[config.mk]
export PLATFORM = ihp-sg13g2
export DESIGN_NAME = la_oser
export DESIGN_NICKNAME = d
export VERILOG_FILES = /design/src/rtl/la_oser.sv
export SDC_FILE = /design/constraint.sdc
export NUM_CORES = 1
export LEC_CHECK = 0
export BUFFER_PORTS_ARGS = -buffer_cell sg13g2_buf_2
export CAP_MARGIN = 20
export CORE_AREA = 20 20 83 86
export CTS_BUF_LIST = sg13g2_buf_8
export DETAILED_ROUTE_END_ITERATION = 8
export DIE_AREA = 0 0 103 106
export PLACE_DENSITY_LB_ADDON = 0.2
export RECOVER_POWER = 25
export SETUP_SLACK_MARGIN = 0.5
export SYNTH_ARGS = -nofsm -noshare
export SYNTH_HDL_FRONTEND = slang
export SYNTH_SLANG_ARGS = --single-unit
[constraint.sdc]
create_clock -name clk -period 2 [get_ports clk]
set_input_delay 0.1 -clock clk [delete_from_list [all_inputs] [get_ports clk]]
set_output_delay 0.1 -clock clk [all_outputs]
set_load 0.01 [all_outputs]
[src/rtl/la_oser.sv]
`default_nettype none
// ---------------------------------------------------------------------------
// la_oser : multi-lane SDR/DDR output serializer with valid/ready input,
//           idle level and first-beat frame marker.
// Rev 1.0
// ---------------------------------------------------------------------------
module la_oser #(
  parameter     PROP     = "DEFAULT",
  parameter int LANES    = 1,
  parameter int RATIO    = 8,
  parameter int DDR      = 1,
  parameter int LSBFIRST = 1,
  parameter int IDLE     = 0
) (
  input  logic                   clk,
  input  logic                   reset,
  input  logic                   in_valid,
  output logic                   in_ready,
  input  logic [LANES*RATIO-1:0] in_data,
  output logic [LANES-1:0]       out,
  output logic                   busy,
  output logic                   frame
);

  localparam int             C_BEATS    = (DDR != 0) ? RATIO / 2 : RATIO;
  localparam int             C_CW       = (C_BEATS > 1) ? $clog2(C_BEATS) : 1;
  localparam int             C_STEP     = (DDR != 0) ? 2 : 1;
  localparam logic [C_CW-1:0] C_LAST    = C_CW'(C_BEATS - 1);
  localparam logic           C_IDLE_BIT = (IDLE != 0);

  localparam logic [0:0] ST_IDLE  = 1'b0;
  localparam logic [0:0] ST_SHIFT = 1'b1;

  logic [0:0]             r_state;
  logic [C_CW-1:0]        r_count;
  logic                   r_frame;
  logic [LANES-1:0]       r_d_hi;
  logic [LANES-1:0]       r_d_lo;
  logic [LANES*RATIO-1:0] r_sr;
  logic [LANES*RATIO-1:0] w_stream;
  logic                   w_accept;

  // PROP only selects a technology mapping; it has no behavioural effect.
  if (PROP == "") begin : g_prop_none
  end

  // Reorder each lane slice into transmit order: stream bit 0 leaves first.
  for (genvar l = 0; l < LANES; l++) begin : g_lane
    for (genvar p = 0; p < RATIO; p++) begin : g_bit
      assign w_stream[l*RATIO+p] = in_data[l*RATIO + ((LSBFIRST != 0) ? p : RATIO-1-p)];
    end
  end

  assign in_ready = ~reset & ((r_state == ST_IDLE) |
                              ((r_state == ST_SHIFT) & (r_count == C_LAST)));
  assign w_accept = in_valid & in_ready;
  assign busy     = (r_state == ST_SHIFT);
  assign frame    = r_frame;

  always_ff @(posedge clk) begin
    if (reset) begin
      r_state <= ST_IDLE;
      r_count <= '0;
      r_frame <= 1'b0;
      r_d_hi  <= {LANES{C_IDLE_BIT}};
      r_d_lo  <= {LANES{C_IDLE_BIT}};
      r_sr    <= '0;
    end else if (w_accept) begin
      r_state <= ST_SHIFT;
      r_count <= '0;
      r_frame <= 1'b1;
      for (int l = 0; l < LANES; l++) begin
        r_d_hi[l] <= w_stream[l*RATIO];
        r_d_lo[l] <= (DDR != 0) ? w_stream[l*RATIO+1] : C_IDLE_BIT;
        r_sr[l*RATIO +: RATIO] <= w_stream[l*RATIO +: RATIO] >> C_STEP;
      end
    end else begin
      r_frame <= 1'b0;
      if (r_state == ST_SHIFT) begin
        if (r_count == C_LAST) begin
          r_state <= ST_IDLE;
          r_d_hi  <= {LANES{C_IDLE_BIT}};
          r_d_lo  <= {LANES{C_IDLE_BIT}};
        end else begin
          r_count <= r_count + 1'b1;
          for (int l = 0; l < LANES; l++) begin
            r_d_hi[l] <= r_sr[l*RATIO];
            r_d_lo[l] <= (DDR != 0) ? r_sr[l*RATIO+1] : C_IDLE_BIT;
            r_sr[l*RATIO +: RATIO] <= r_sr[l*RATIO +: RATIO] >> C_STEP;
          end
        end
      end
    end
  end

  // Both DDR registers settle at posedge, so d_lo is stable through the low phase.
  assign out = ((DDR == 0) || clk) ? r_d_hi : r_d_lo;

endmodule
`default_nettype wire

[ihp-sg13g2_excerpts/config.mk]
# Excerpt of ihp-sg13g2/config.mk
# The design's config.mk overrides what is set with ?=.
export DONT_USE_CELLS += \
sg13g2_lgcp_1 \
sg13g2_sighold \
sg13g2_slgcp_1 \
sg13g2_dfrbp_2
export MIN_ROUTING_LAYER    ?= Metal2
export MAX_ROUTING_LAYER    ?= Metal5
[ihp-sg13g2_excerpts/tech.lef]
# Excerpt of ihp-sg13g2/lef/sg13g2_tech.lef
LAYER Metal2
  TYPE ROUTING ;
  DIRECTION VERTICAL ;
  PITCH 0.48 ;
  WIDTH 0.20 ;
END Metal2
LAYER Metal3
  TYPE ROUTING ;
  DIRECTION HORIZONTAL ;
  PITCH 0.42 ;
  WIDTH 0.20 ;
END Metal3
LAYER Metal4
  TYPE ROUTING ;
  DIRECTION VERTICAL ;
  PITCH 0.48 ;
  WIDTH 0.20 ;
END Metal4
LAYER Metal5
  TYPE ROUTING ;
  DIRECTION HORIZONTAL ;
  PITCH 0.42 ;
  WIDTH 0.20 ;
END Metal5
# Excerpt of ihp-sg13g2/lef/sg13g2_stdcell.lef
SITE CoreSite
  CLASS CORE ;
  SIZE 0.48 BY 3.78 ;
END CoreSite
[ihp-sg13g2_excerpts/setRC.tcl]
# Excerpt of ihp-sg13g2/setRC.tcl
# kohm/um and pF/um, for estimates until the routed wires are extracted.
set_layer_rc -layer Metal2 -resistance 2.53519E-03 -capacitance 1.69121E-04
set_layer_rc -layer Metal3 -resistance 1.54329E-03 -capacitance 1.82832E-04
set_layer_rc -layer Metal4 -resistance 6.31424E-04 -capacitance 1.66454E-04
set_layer_rc -layer Metal5 -resistance 6.84051E-04 -capacitance 8.57431E-05
set_wire_rc -signal -resistance 2.07259E-03 -capacitance 1.73072E-04
set_wire_rc -clock -resistance 2.48603E-03 -capacitance 1.44812E-04
[ihp-sg13g2_excerpts/cells.lib]
/* Parts of the Liberty data used for synthesis and timing (excerpt, values as in the source).
   Cells: for some kinds of gate, the type with the most instances after synthesis of run 1. The
   tables are samples, cut to their first index points. Other cells, attributes and tables are
   omitted. */
/* ihp-sg13g2/lib/sg13g2_stdcell_typ_1p20V_25C.lib */
library (sg13g2_stdcell_typ_1p20V_25C) {
  delay_model : table_lookup;
  capacitive_load_unit (1,pf);
  leakage_power_unit : "1pW";
  time_unit : "1ns";
  voltage_unit : "1V";
  nom_temperature : 25;
  nom_voltage : 1.2;
  operating_conditions (sg13g2_stdcell_typ_1p20V_25C) {
    process : 1;
    temperature : 25;
    voltage : 1.2;
  }
  power_lut_template (POWER_7x7ds1) {
    variable_1 : input_transition_time;
    variable_2 : total_output_net_capacitance;
  }
  power_lut_template (passive_POWER_7x1ds1) {
    variable_1 : input_transition_time;
  }
  cell (sg13g2_a21oi_1) {
    area : 9.072;
    cell_leakage_power : 114.477;
    pin (Y) {
      direction : "output";
      function : "!((A1*A2)+B1)";
      max_capacitance : 0.3;
    }
    pin (A1) {
      direction : "input";
      capacitance : 0.00301392;
    }
    pin (A2) {
      direction : "input";
      capacitance : 0.00304949;
    }
    pin (B1) {
      direction : "input";
      capacitance : 0.00287829;
    }
  }
  cell (sg13g2_dfrbpq_1) {
    area : 48.9888;
    cell_leakage_power : 510.516;
    pin (Q) {
      direction : "output";
      function : "IQ";
      max_capacitance : 0.3;
    }
    pin (CLK) {
      direction : "input";
      capacitance : 0.00276968;
      internal_power () {
        rise_power (passive_POWER_7x1ds1) {
          index_1 ("0.0186, 0.0966, 0.174");
          values ( \
            "0.0110468, 0.0106605, 0.0106869" \
          );
        }
      }
    }
    pin (D) {
      direction : "input";
      capacitance : 0.00141962;
    }
    pin (RESET_B) {
      direction : "input";
      capacitance : 0.00508666;
    }
    ff (IQ,IQN) {
      clear : "RESET_B'";
      clocked_on : "CLK";
      next_state : "D";
    }
  }
  cell (sg13g2_nor2b_1) {
    area : 9.072;
    cell_leakage_power : 130.258;
    pin (Y) {
      direction : "output";
      function : "!(A+!B_N)";
      max_capacitance : 0.3;
      internal_power () {
        related_pin : "B_N";
        rise_power (POWER_7x7ds1) {
          index_1 ("0.0186, 0.0966, 0.174");
          index_2 ("0.001, 0.0234, 0.039");
          values ( \
            "0.00436584, 0.0045332, 0.00452125", \
            "0.00426615, 0.00448037, 0.00457411", \
            "0.00423278, 0.00442954, 0.00443637" \
          );
        }
      }
    }
    pin (A) {
      direction : "input";
      capacitance : 0.00292348;
    }
    pin (B_N) {
      direction : "input";
      capacitance : 0.00226593;
    }
  }
}
## Yosys cells after proc, flatten, opt, wreduce, memory -nomap -nowiden

Cells that the tools add are included.
Widths: inputs -> output; s select.

| cells by class | value |
|---|---|
| add/subtract/negate cells | 1 |
| $mul | 0 |
| divide/modulo/power cells | 0 |
| $lt $le $gt $ge | 0 |
| eq/ne operators | 2 |
| shifts and indexed selects | 0 |
| multiplexer cells | 14 |
| bitwise logic cells | 7 |
| reductions and logical operators | 4 |

Operators by type and width:

| cell | number |
|---|---|
| $mux 6 | 3 |
| $mux 1 | 11 |
| $reduce_and 2->1 | 2 |
| $and 1x1->1 | 3 |
| $not 1->1 | 3 |
| $add 2x1->2 const B | 1 |
| $eq 2x2->1 const B | 1 |
| $ne 2x2->1 const B | 1 |
| $reduce_bool 2->1 | 1 |
| $reduce_or 2->1 | 1 |
| $or 1x1->1 | 1 |

| storage, ports and cells | value |
|---|---|
| register bits after elaboration | 12 |
| latch bits | 0 |
| memory bits (writable) | 0 |
| ROM bits | 0 |
| input port bits | 11 |
| output and inout bits | 4 |
| word-level logic and storage cells | 34 |
| memories kept | 0 |

## Longest topological paths before layout

Gate-level depths: netlist of run 1.

| depth | value |
|---|---|
| depth after elaboration | 7 |
| gate-level depth with buffers | 5 |
| mapped depth without buffers | 3 |

## The excerpt's cells in the synthesized netlist of run 1

Instances and area:

| library cell | number | area of all instances (sq um) |
|---|---|---|
| dfrbpq_1 | 12 | 587.9 |
| nor2b_1 | 9 | 81.6 |
| a21oi_1 | 7 | 63.5 |
| other types (18) | 41 | 527.9 |
| total | 69 | 1,260.9 |

==> impl_metrics.json, run 1 <==
{
  "outcome": "finished clean",
  "dp_hpwl_mm": 1.67,
  "ys_ff_latch": 12,
  "drive_gt1_frac": 0.242,
  "grt_util_all_layers": 0.0321,
  "worstSetupPathType": "clock port to output port",
  "synthTopCellsByArea": "dfrbpq_1 47%, buf_16 7.2%, nor2b_1 6.5%, nor3_1 5.8%, a21oi_1 5.0%",
  "design.core.area_sq_mm": 0.00377,
  "power_density_mw_per_mm2": 481,
  "antenna_left": 0,
  "worst_pin_slew_ns": 0.170,
  "viasPerCell": 5.40,
  "drcViolationCount": 0,
  "std_cell_rows": 16,
  "diodes": 0,
  "place_congestion": 0.493,
  "avgSynthCellArea_sq_um": 18.3,
  "insertion_delay_ns": 0.19,
  "grt_max_degree": 9,
  "synth_top_area_cell": "dfrbpq_1",
  "start_kind": "clock port",
  "route.metal4.wl_um": 0,
  "wl_metal2_mm": 1.21,
  "clkSlewWorstSetupHoldPaths_ns": 0.03,
  "final_util": 0.393,
  "yosysSeqAreaShare": 0.466,
  "final_nets": 112,
  "critPathArrivalTime_ns": 1.33,
  "grt_remaining_overflow": 0,
  "start_util": 0.334,
  "grt_antenna_before_repair": 0,
  "die_w_um": 103,
  "cap_violations": 0,
  "finalMaxSlewViolations": 0,
  "netlist_instances": 69,
  "hp-class": "primary input to register",
  "wl_per_cell_um": 21.4,
  "grt_pass1_wl_mm": 3.65,
  "netlist.area_leader.share": 0.466,
  "cts_resized": 0,
  "synthDistinctLibCells": 21,
  "wl_mm": 2.12,
  "fin_hold_ws_ns": 0.0719,
  "vias": 535,
  "worst_setup_path_end_kind": "output port",
  "drv_fanout": 0,
  "cts_tree": "built",
  "final_cell_mix": "12 x dfrbpq_1, 12 x tiehi, 12 x buf_2, 9 x nor2b_1, 9 x nor3_1",
  "cp.required_ns": 1.90,
  "die_y_um": 106,
  "peakVddDrop_v": 0.00120,
  "dominantRegCellSynth": "dfrbpq_1",
  "die-area_sq_mm": 0.0109,
  "hold_buffers": 0,
  "leakage_nw": 150,
  "cts_setup_buffers": 0,
  "drt_first_pass_iters": 4,
  "report.final.setup_viol": 0,
  "timing.setup.tns_ns": 0,
  "netlist_area_sq_mm": 0.00126,
  "area_growth_pct": 17.6,
  "placement.io_buffers": 14,
  "taps": 0,
  "finalClockSkew_ns": 0.00183,
  "hold_viol": 0,
  "rsz0062_at_grt": "false",
  "wl_metal3_um": 917,
  "yosys_warnings": 1,
  "ios": 15,
  "grt_pass1_vias": 591,
  "max-slew-margin-rel": 0.932,
  "critical_path.max_fanout": 2,
  "initialDrtViolationCount": 59
}
==> cell families after synthesis <==
kind of cell,after synthesis,share of synthesized area
other,1,0.00576
and+or+nand+nor,33,0.258
DFF,12,0.466
buffers and inverters,6,0.121
AOI/OAI and AO/OA,16,0.135
muxes,1,0.0144
==> sequential cells by signal, summed over array words and instances (netlist names) <==
signal	flops
r_count	2
r_sr	6
r_d_hi	1
busy	1
frame	1
r_d_lo	1
==> stage by stage <==
step | setup WS (ns) | instance area, sq um | std cells | total power, mW
detailed placement | 0.711 | 1350 | 93 | 0.417
CTS | 0.562 | 1490 | 99 | 0.720
floorplan | 0.765 | 1340 | 80 | 0.406
global route | 0.536 | 1480 | 99 | 0.743
global placement | 0.711 | 1350 | 93 | 0.417
finish | 0.569 | 1480 | 99 | 0.713
==> cell usage after synthesis, types with 2 or more instances <==
master and count:
a21oi_1 7, a22oi_1 2, dfrbpq_1 12, o21ai_1 3
nor3_2 3, a221oi_1 4, nor2_1 3, nor2b_1 9
and2_1 4, buf_8 2, nand2b_1 2, buf_16 2
nor3_1 8
==> power breakdown <==
part,total [mW],internal (mW),switching [mW]
registers,0.350,0.344,0.00613
clock network,0.315,0.233,0.0822
logic,0.0479,0.0232,0.0247
total,0.713,0.600,0.113
==> metal layers <==
layer   vias to the layer above  part of all wire  track usage
Metal3                        0              0.43       0.0454
Metal5                        -                 0            0
Metal1                      303                 -            -
Metal2                      232              0.57       0.0897
Metal4                        0                 0            0
==> worst max-delay path, cell delays in order <==
cell and delay [ns]:
buf_8 0.06, buf_8 0.07, mux2_1 0.12, buf_2 0.08
==> final cells by class <==
class	instances	area [sq um]
fillers	247	2290
flip-flops and latches	12	588
multi-input cells	50	506
clock buffers	7	151
repair buffers	17	143
tie cells	12	87.1
inverters	1	7.26
==> worst paths after layout <==
path | from | endpoint | slack [ns] | cells past startpoint
hold / removal | reset | r_count[0]$_SDFFE_PP0P_ | 0.07 | 2
setup reg to reg | busy$_SDFF_PP0_ | frame$_SDFF_PP0_ | 1.14 | 4
hold reg to reg | r_count[1]$_SDFFE_PP0P_ | r_count[1]$_SDFFE_PP0P_ | 0.35 | 2
setup / recovery | clk | out | 0.57 | 4
(Power assumes the default switching activity.)
==> inputs of run 2 (changes only) <==
==> constraint.sdc (replaced) <==
create_clock -name clk -period 1.3 [get_ports clk]
set_input_delay 0.065 -clock clk [delete_from_list [all_inputs] [get_ports clk]]
set_output_delay 0.065 -clock clk [all_outputs]
set_load 0.01 [all_outputs]
==> run 2 against run 1 <==
Net effect: clock skew down 0.0014 ns; critical path depth unchanged; clock power up 71%; global-route usage up 0.096 points; die area unchanged; first-iteration DRC count down 24%; non-clock buffer count up 6; sequential cell count unchanged; sequential power up 54%; critical endpoint unchanged; largest power group unchanged.
==> impl_metrics.json, run 2 (synthesis gave the netlist of run 1 again) <==
{
  "cts_tree": "built",
  "grt_antenna_before_repair": 0,
  "initialDrtViolationCount": 45,
  "design.core.area_sq_mm": 0.00377,
  "die_y_um": 106,
  "placement.io_buffers": 14,
  "wl_per_cell_um": 21.6,
  "worst_setup_path_end_kind": "output port",
  "peakVddDrop_v": 0.00395,
  "cp.required_ns": 1.24,
  "rsz0062_at_grt": "true",
  "p_int_mw": 0.984,
  "ios": 15,
  "critPathArrivalTime_ns": 0.97,
  "seq_power_share": 0.465,
  "final_cell_mix": "14 x buf_2, 12 x tiehi",
  "hold_viol": 0,
  "start_util": 0.334,
  "top_register": "r_sr",
  "worst_pin_slew_ns": 0.161,
  "dp_hpwl_mm": 1.63,
  "post-place-ws_ns": 0.396,
  "diodes": 0,
  "grt_pass1_vias": 619,
  "r2r_cells": 4,
  "finalMaxSlewViolations": 0,
  "timing.setup.tns_ns": 0,
  "largest_reg_flops": 6,
  "final_common_cell": "buf_2",
  "report.final.setup_viol": 0,
  "std_cell_rows": 16,
  "combPwrFrac": 0.071,
  "largestRegisters": "r_sr: 6 flops, r_count: 2 flops",
  "r2r_slack_ns": 0.52,
  "fin_hold_ws_ns": 0.0871,
  "leakage_nw": 145,
  "clkSlewWorstSetupHoldPaths_ns": 0.03,
  "sw_frac_of_total": 0.151,
  "hold_path_depth": 3,
  "max-slew-margin-rel": 0.936,
  "n_fill_cell": 247,
  "min_from": "in_data[7]",
  "antenna_left": 0,
  "p_switching_mw": 0.175,
  "wl_mm": 2.27,
  "grt_remaining_overflow": 0,
  "cap_violations": 0,
  "power.total_mw": 1.16,
  "reg2reg_to": "r_sr[0]$_SDFFE_PP0P_",
  "area_growth_pct": 24.5,
  "worstSetupPathType": "clock port to output port",
  "grt_util_all_layers": 0.0330,
  "vias": 578,
  "start_kind": "clock port",
  "worst_slack_ns": 0.261,
  "hp-class": "primary input to register",
  "place_congestion": 0.493,
  "drt_first_pass_iters": 4,
  "drv_fanout": 0,
  "grt_pass1_wl_mm": 3.77,
  "clock_power_share": 0.464,
  "insertion_delay_ns": 0.19,
  "finalClockSkew_ns": 0.000462,
  "critical_path.max_fanout": 2,
  "power_density_mw_per_mm2": 738,
  "viasPerCell": 5.50,
  "r2r_start": "r_count[0]$_SDFFE_PP0P_",
  "taps": 0,
  "drcViolationCount": 0,
  "die_w_um": 103,
  "grt_max_degree": 9,
  "final_nets": 118,
  "hold_end": "r_sr[5]$_SDFFE_PP0P_",
  "drive_gt1_frac": 0.286,
  "die-area_sq_mm": 0.0109,
  "outcome": "finished clean"
}
run 2: worst max path at each step:
stage | startpoint | endpoint | cells after the start
final | clk | out | 4
after detailed placement | clk | out | 2
after global placement | clk | out | 2
after CTS | clk | out | 4
after floorplan | clk | out | 1
after global routing | clk | out | 4
run 2: layout make-up:
type | instances | area, sq um | area share
multi-input combinational | 50 | 508 | 0.324
clock buffer | 7 | 172 | 0.110
inverter | 1 | 10.9 | 0.00694
sequential | 12 | 593 | 0.378
tie | 12 | 87.1 | 0.0555
timing repair buffer | 23 | 198 | 0.126
run 2: worst max-delay path, cell delays in order:
cell    delay (ns)
buf_16        0.06
buf_8         0.06
mux2_1        0.12
buf_2         0.08
run 2: per-layer routing:
layer	track usage	up-vias	wire [um]
Metal5	0	-	0
Metal4	0	0	52
Metal3	0.0494	11	1010
Metal2	0.0887	252	1210
Metal1	-	315	-
run 2: per-stage QoR:
stage | area, sq um | util | cells
after global placement | 1370 | 0.362 | 95
after global routing | 1570 | 0.416 | 105
after detailed placement | 1370 | 0.362 | 95
after CTS | 1550 | 0.412 | 103
after floorplan | 1340 | - | 80
final | 1570 | 0.416 | 105
run 2: power groups by stage:
stage | combinational (mW) | sequential, mW | clock [mW]
6_report | 0.0822 | 0.538 | 0.538
2_1_floorplan | 0.0660 | 0.540 | 0.0189
5_1_grt | 0.0926 | 0.540 | 0.576
3_5_place_dp | 0.0771 | 0.542 | 0.0245
3_3_place_gp | 0.0767 | 0.542 | 0.0245
4_1_cts | 0.0788 | 0.539 | 0.551
run 2: repair_timing:
item | in CTS | in global routing
setup buffers | 2 | 2
endpoints found under the setup margin | 2 | 8
pin swaps | 2 | 1
gates resized for setup | 4 | 4
hold buffers | 0 | 0
==> inputs of run 3 (changes only) <==
==> constraint.sdc (replaced) <==
create_clock -name clk -period 1 [get_ports clk]
set_input_delay 0.05 -clock clk [delete_from_list [all_inputs] [get_ports clk]]
set_output_delay 0.05 -clock clk [all_outputs]
set_load 0.01 [all_outputs]
==> run 3 against run 2 <==
Net effect: clock-buffer cell count unchanged; hold slack worse by 0.038 ns; clock skew about the same; design area up 12%; die area unchanged; register-to-register slack worse by 0.31 ns; highest routed layer unchanged; via count up 2.6%; global-route usage up 0.20 points; utilization up 5.1 points; cell count up 8.6%; setup slack worse by 0.13 ns; total power up 34%.
==> impl_metrics.json, run 3 (synthesis gave the netlist of run 1 again) <==
{
  "outcome": "finished clean",
  "largest_reg_flops": 6,
  "drcViolationCount": 0,
  "clkSlewWorstSetupHoldPaths_ns": 0.03,
  "worst_pin_slew_ns": 0.176,
  "reg2reg_to": "r_d_hi$_SDFFE_PP0P_",
  "drv_fanout": 0,
  "grt_remaining_overflow": 0,
  "vias": 593,
  "grt_max_degree": 9,
  "critPathArrivalTime_ns": 0.82,
  "r2r_slack_ns": 0.21,
  "drive_gt1_frac": 0.368,
  "grt_antenna_before_repair": 0,
  "area_growth_pct": 39.7,
  "hold_viol": 0,
  "wl_mm": 2.38,
  "rsz0062_at_grt": "true",
  "grt_pass1_wl_mm": 3.89,
  "leakage_nw": 137,
  "cap_violations": 0,
  "peakVddDrop_v": 0.00214,
  "worstSetupPathType": "clock port to output port",
  "insertion_delay_ns": 0.19,
  "max_stage_delay_ns": 0.12,
  "cp.required_ns": 0.95,
  "std_cell_rows": 16,
  "grt_util_all_layers": 0.0351,
  "design.core.area_sq_mm": 0.00377,
  "worst_setup_path_end_kind": "output port",
  "r2r_start": "busy$_SDFF_PP0_",
  "antenna_left": 0,
  "final_nets": 126,
  "taps": 0,
  "top_register": "r_sr",
  "startpoint": "clk",
  "die_w_um": 103,
  "initialDrtViolationCount": 33,
  "crit_path_end": "out",
  "finalMaxSlewViolations": 0,
  "max-slew-margin-rel": 0.930,
  "start_kind": "clock port",
  "start_util": 0.334,
  "timing.setup.tns_ns": 0,
  "finalClockSkew_ns": 0.000894,
  "viasPerCell": 5.20,
  "largestRegisters": "r_sr: 6 flops, r_count: 2 flops",
  "grt_pass1_vias": 641,
  "drt_first_pass_iters": 2,
  "cts_tree": "built",
  "r2r_cells": 4,
  "report.final.setup_viol": 0,
  "place_congestion": 0.488,
  "hold_buffers": 0,
  "dp_hpwl_mm": 1.59,
  "cp_cell_sequence": "buf_16, buf_8, mux2_1, buf_2",
  "placement.io_buffers": 14,
  "power_density_mw_per_mm2": 883,
  "diodes": 0,
  "crit_slowest_cell": "mux2_1",
  "die-area_sq_mm": 0.0109,
  "hp-class": "primary input to register",
  "final_util": 0.467,
  "final_common_cell": "buf_2",
  "final_cell_mix": "16 x buf_2, 12 x tiehi, 11 x buf_1, 10 x dfrbpq_1, 9 x buf_8",
  "wl_per_cell_um": 20.9,
  "die_y_um": 106,
  "critical_path.max_fanout": 2,
  "ios": 15
}
## run 3: worst min path at each step
stage               start  cells past startpoint                       to
global placement      clk                      2                      out
floorplan           reset                      1  r_count[1]$_SDFFE_PP0P_
CTS                 reset                      2  r_count[0]$_SDFFE_PP0P_
detailed placement    clk                      2                      out
finish              reset                      2  r_count[0]$_SDFFE_PP0P_
global route        reset                      2  r_count[0]$_SDFFE_PP0P_
## run 3: stage by stage
stage          hold WS [ns]  setup slack (ns)  std cells  power, mW  area (sq um)
2_1_floorplan         0.106             0.315         80      0.817          1360
3_3_place_gp          0.202             0.261         93      0.840          1370
3_5_place_dp          0.202             0.247         93      0.839          1370
4_1_cts              0.0482             0.120        111       1.55          1680
5_1_grt              0.0604             0.108        114       1.61          1760
6_report             0.0492             0.127        114       1.56          1760
## run 3: routing by layer
metal	up-vias	track usage	routed length, um
Metal1	330	-	-
Metal2	257	0.0975	1310
Metal3	6	0.0500	1050
Metal4	0	0	17
Metal5	-	0	0
## run 3: critical path, delay by kind of cell
kind,cells,cell delay (ns)
buf+inv,3,0.20
mux,1,0.12
## run 3: where the power goes
part           switching, mW  internal, mW  total [mW]
combinational         0.0640        0.0826       0.147
sequential            0.0104         0.688       0.698
clock                  0.170         0.540       0.710
total                  0.244          1.31        1.56
## run 3: what timing repair did
| action | CTS | global route |
|---|---|---|
| gates resized for setup | 12 | 9 |
| setup buffers | 11 | 3 |
| pin swaps | 8 | 4 |
| endpoints found under the hold margin | 0 | 0 |
| cloned | 0 | 0 |
| setup endpoints to repair | 15 | 16 |
## run 3: layout make-up
| cell class | count | area [sq um] |
|---|---|---|
| repair buffers | 31 | 356 |
| fillers | 241 | 2010 |
| clock inverters | 1 | 5.44 |
| tie cells | 12 | 87.1 |
| inverters | 1 | 10.9 |
| clock buffers | 7 | 172 |
| multi-input cells | 50 | 539 |
| flip-flops and latches | 12 | 591 |
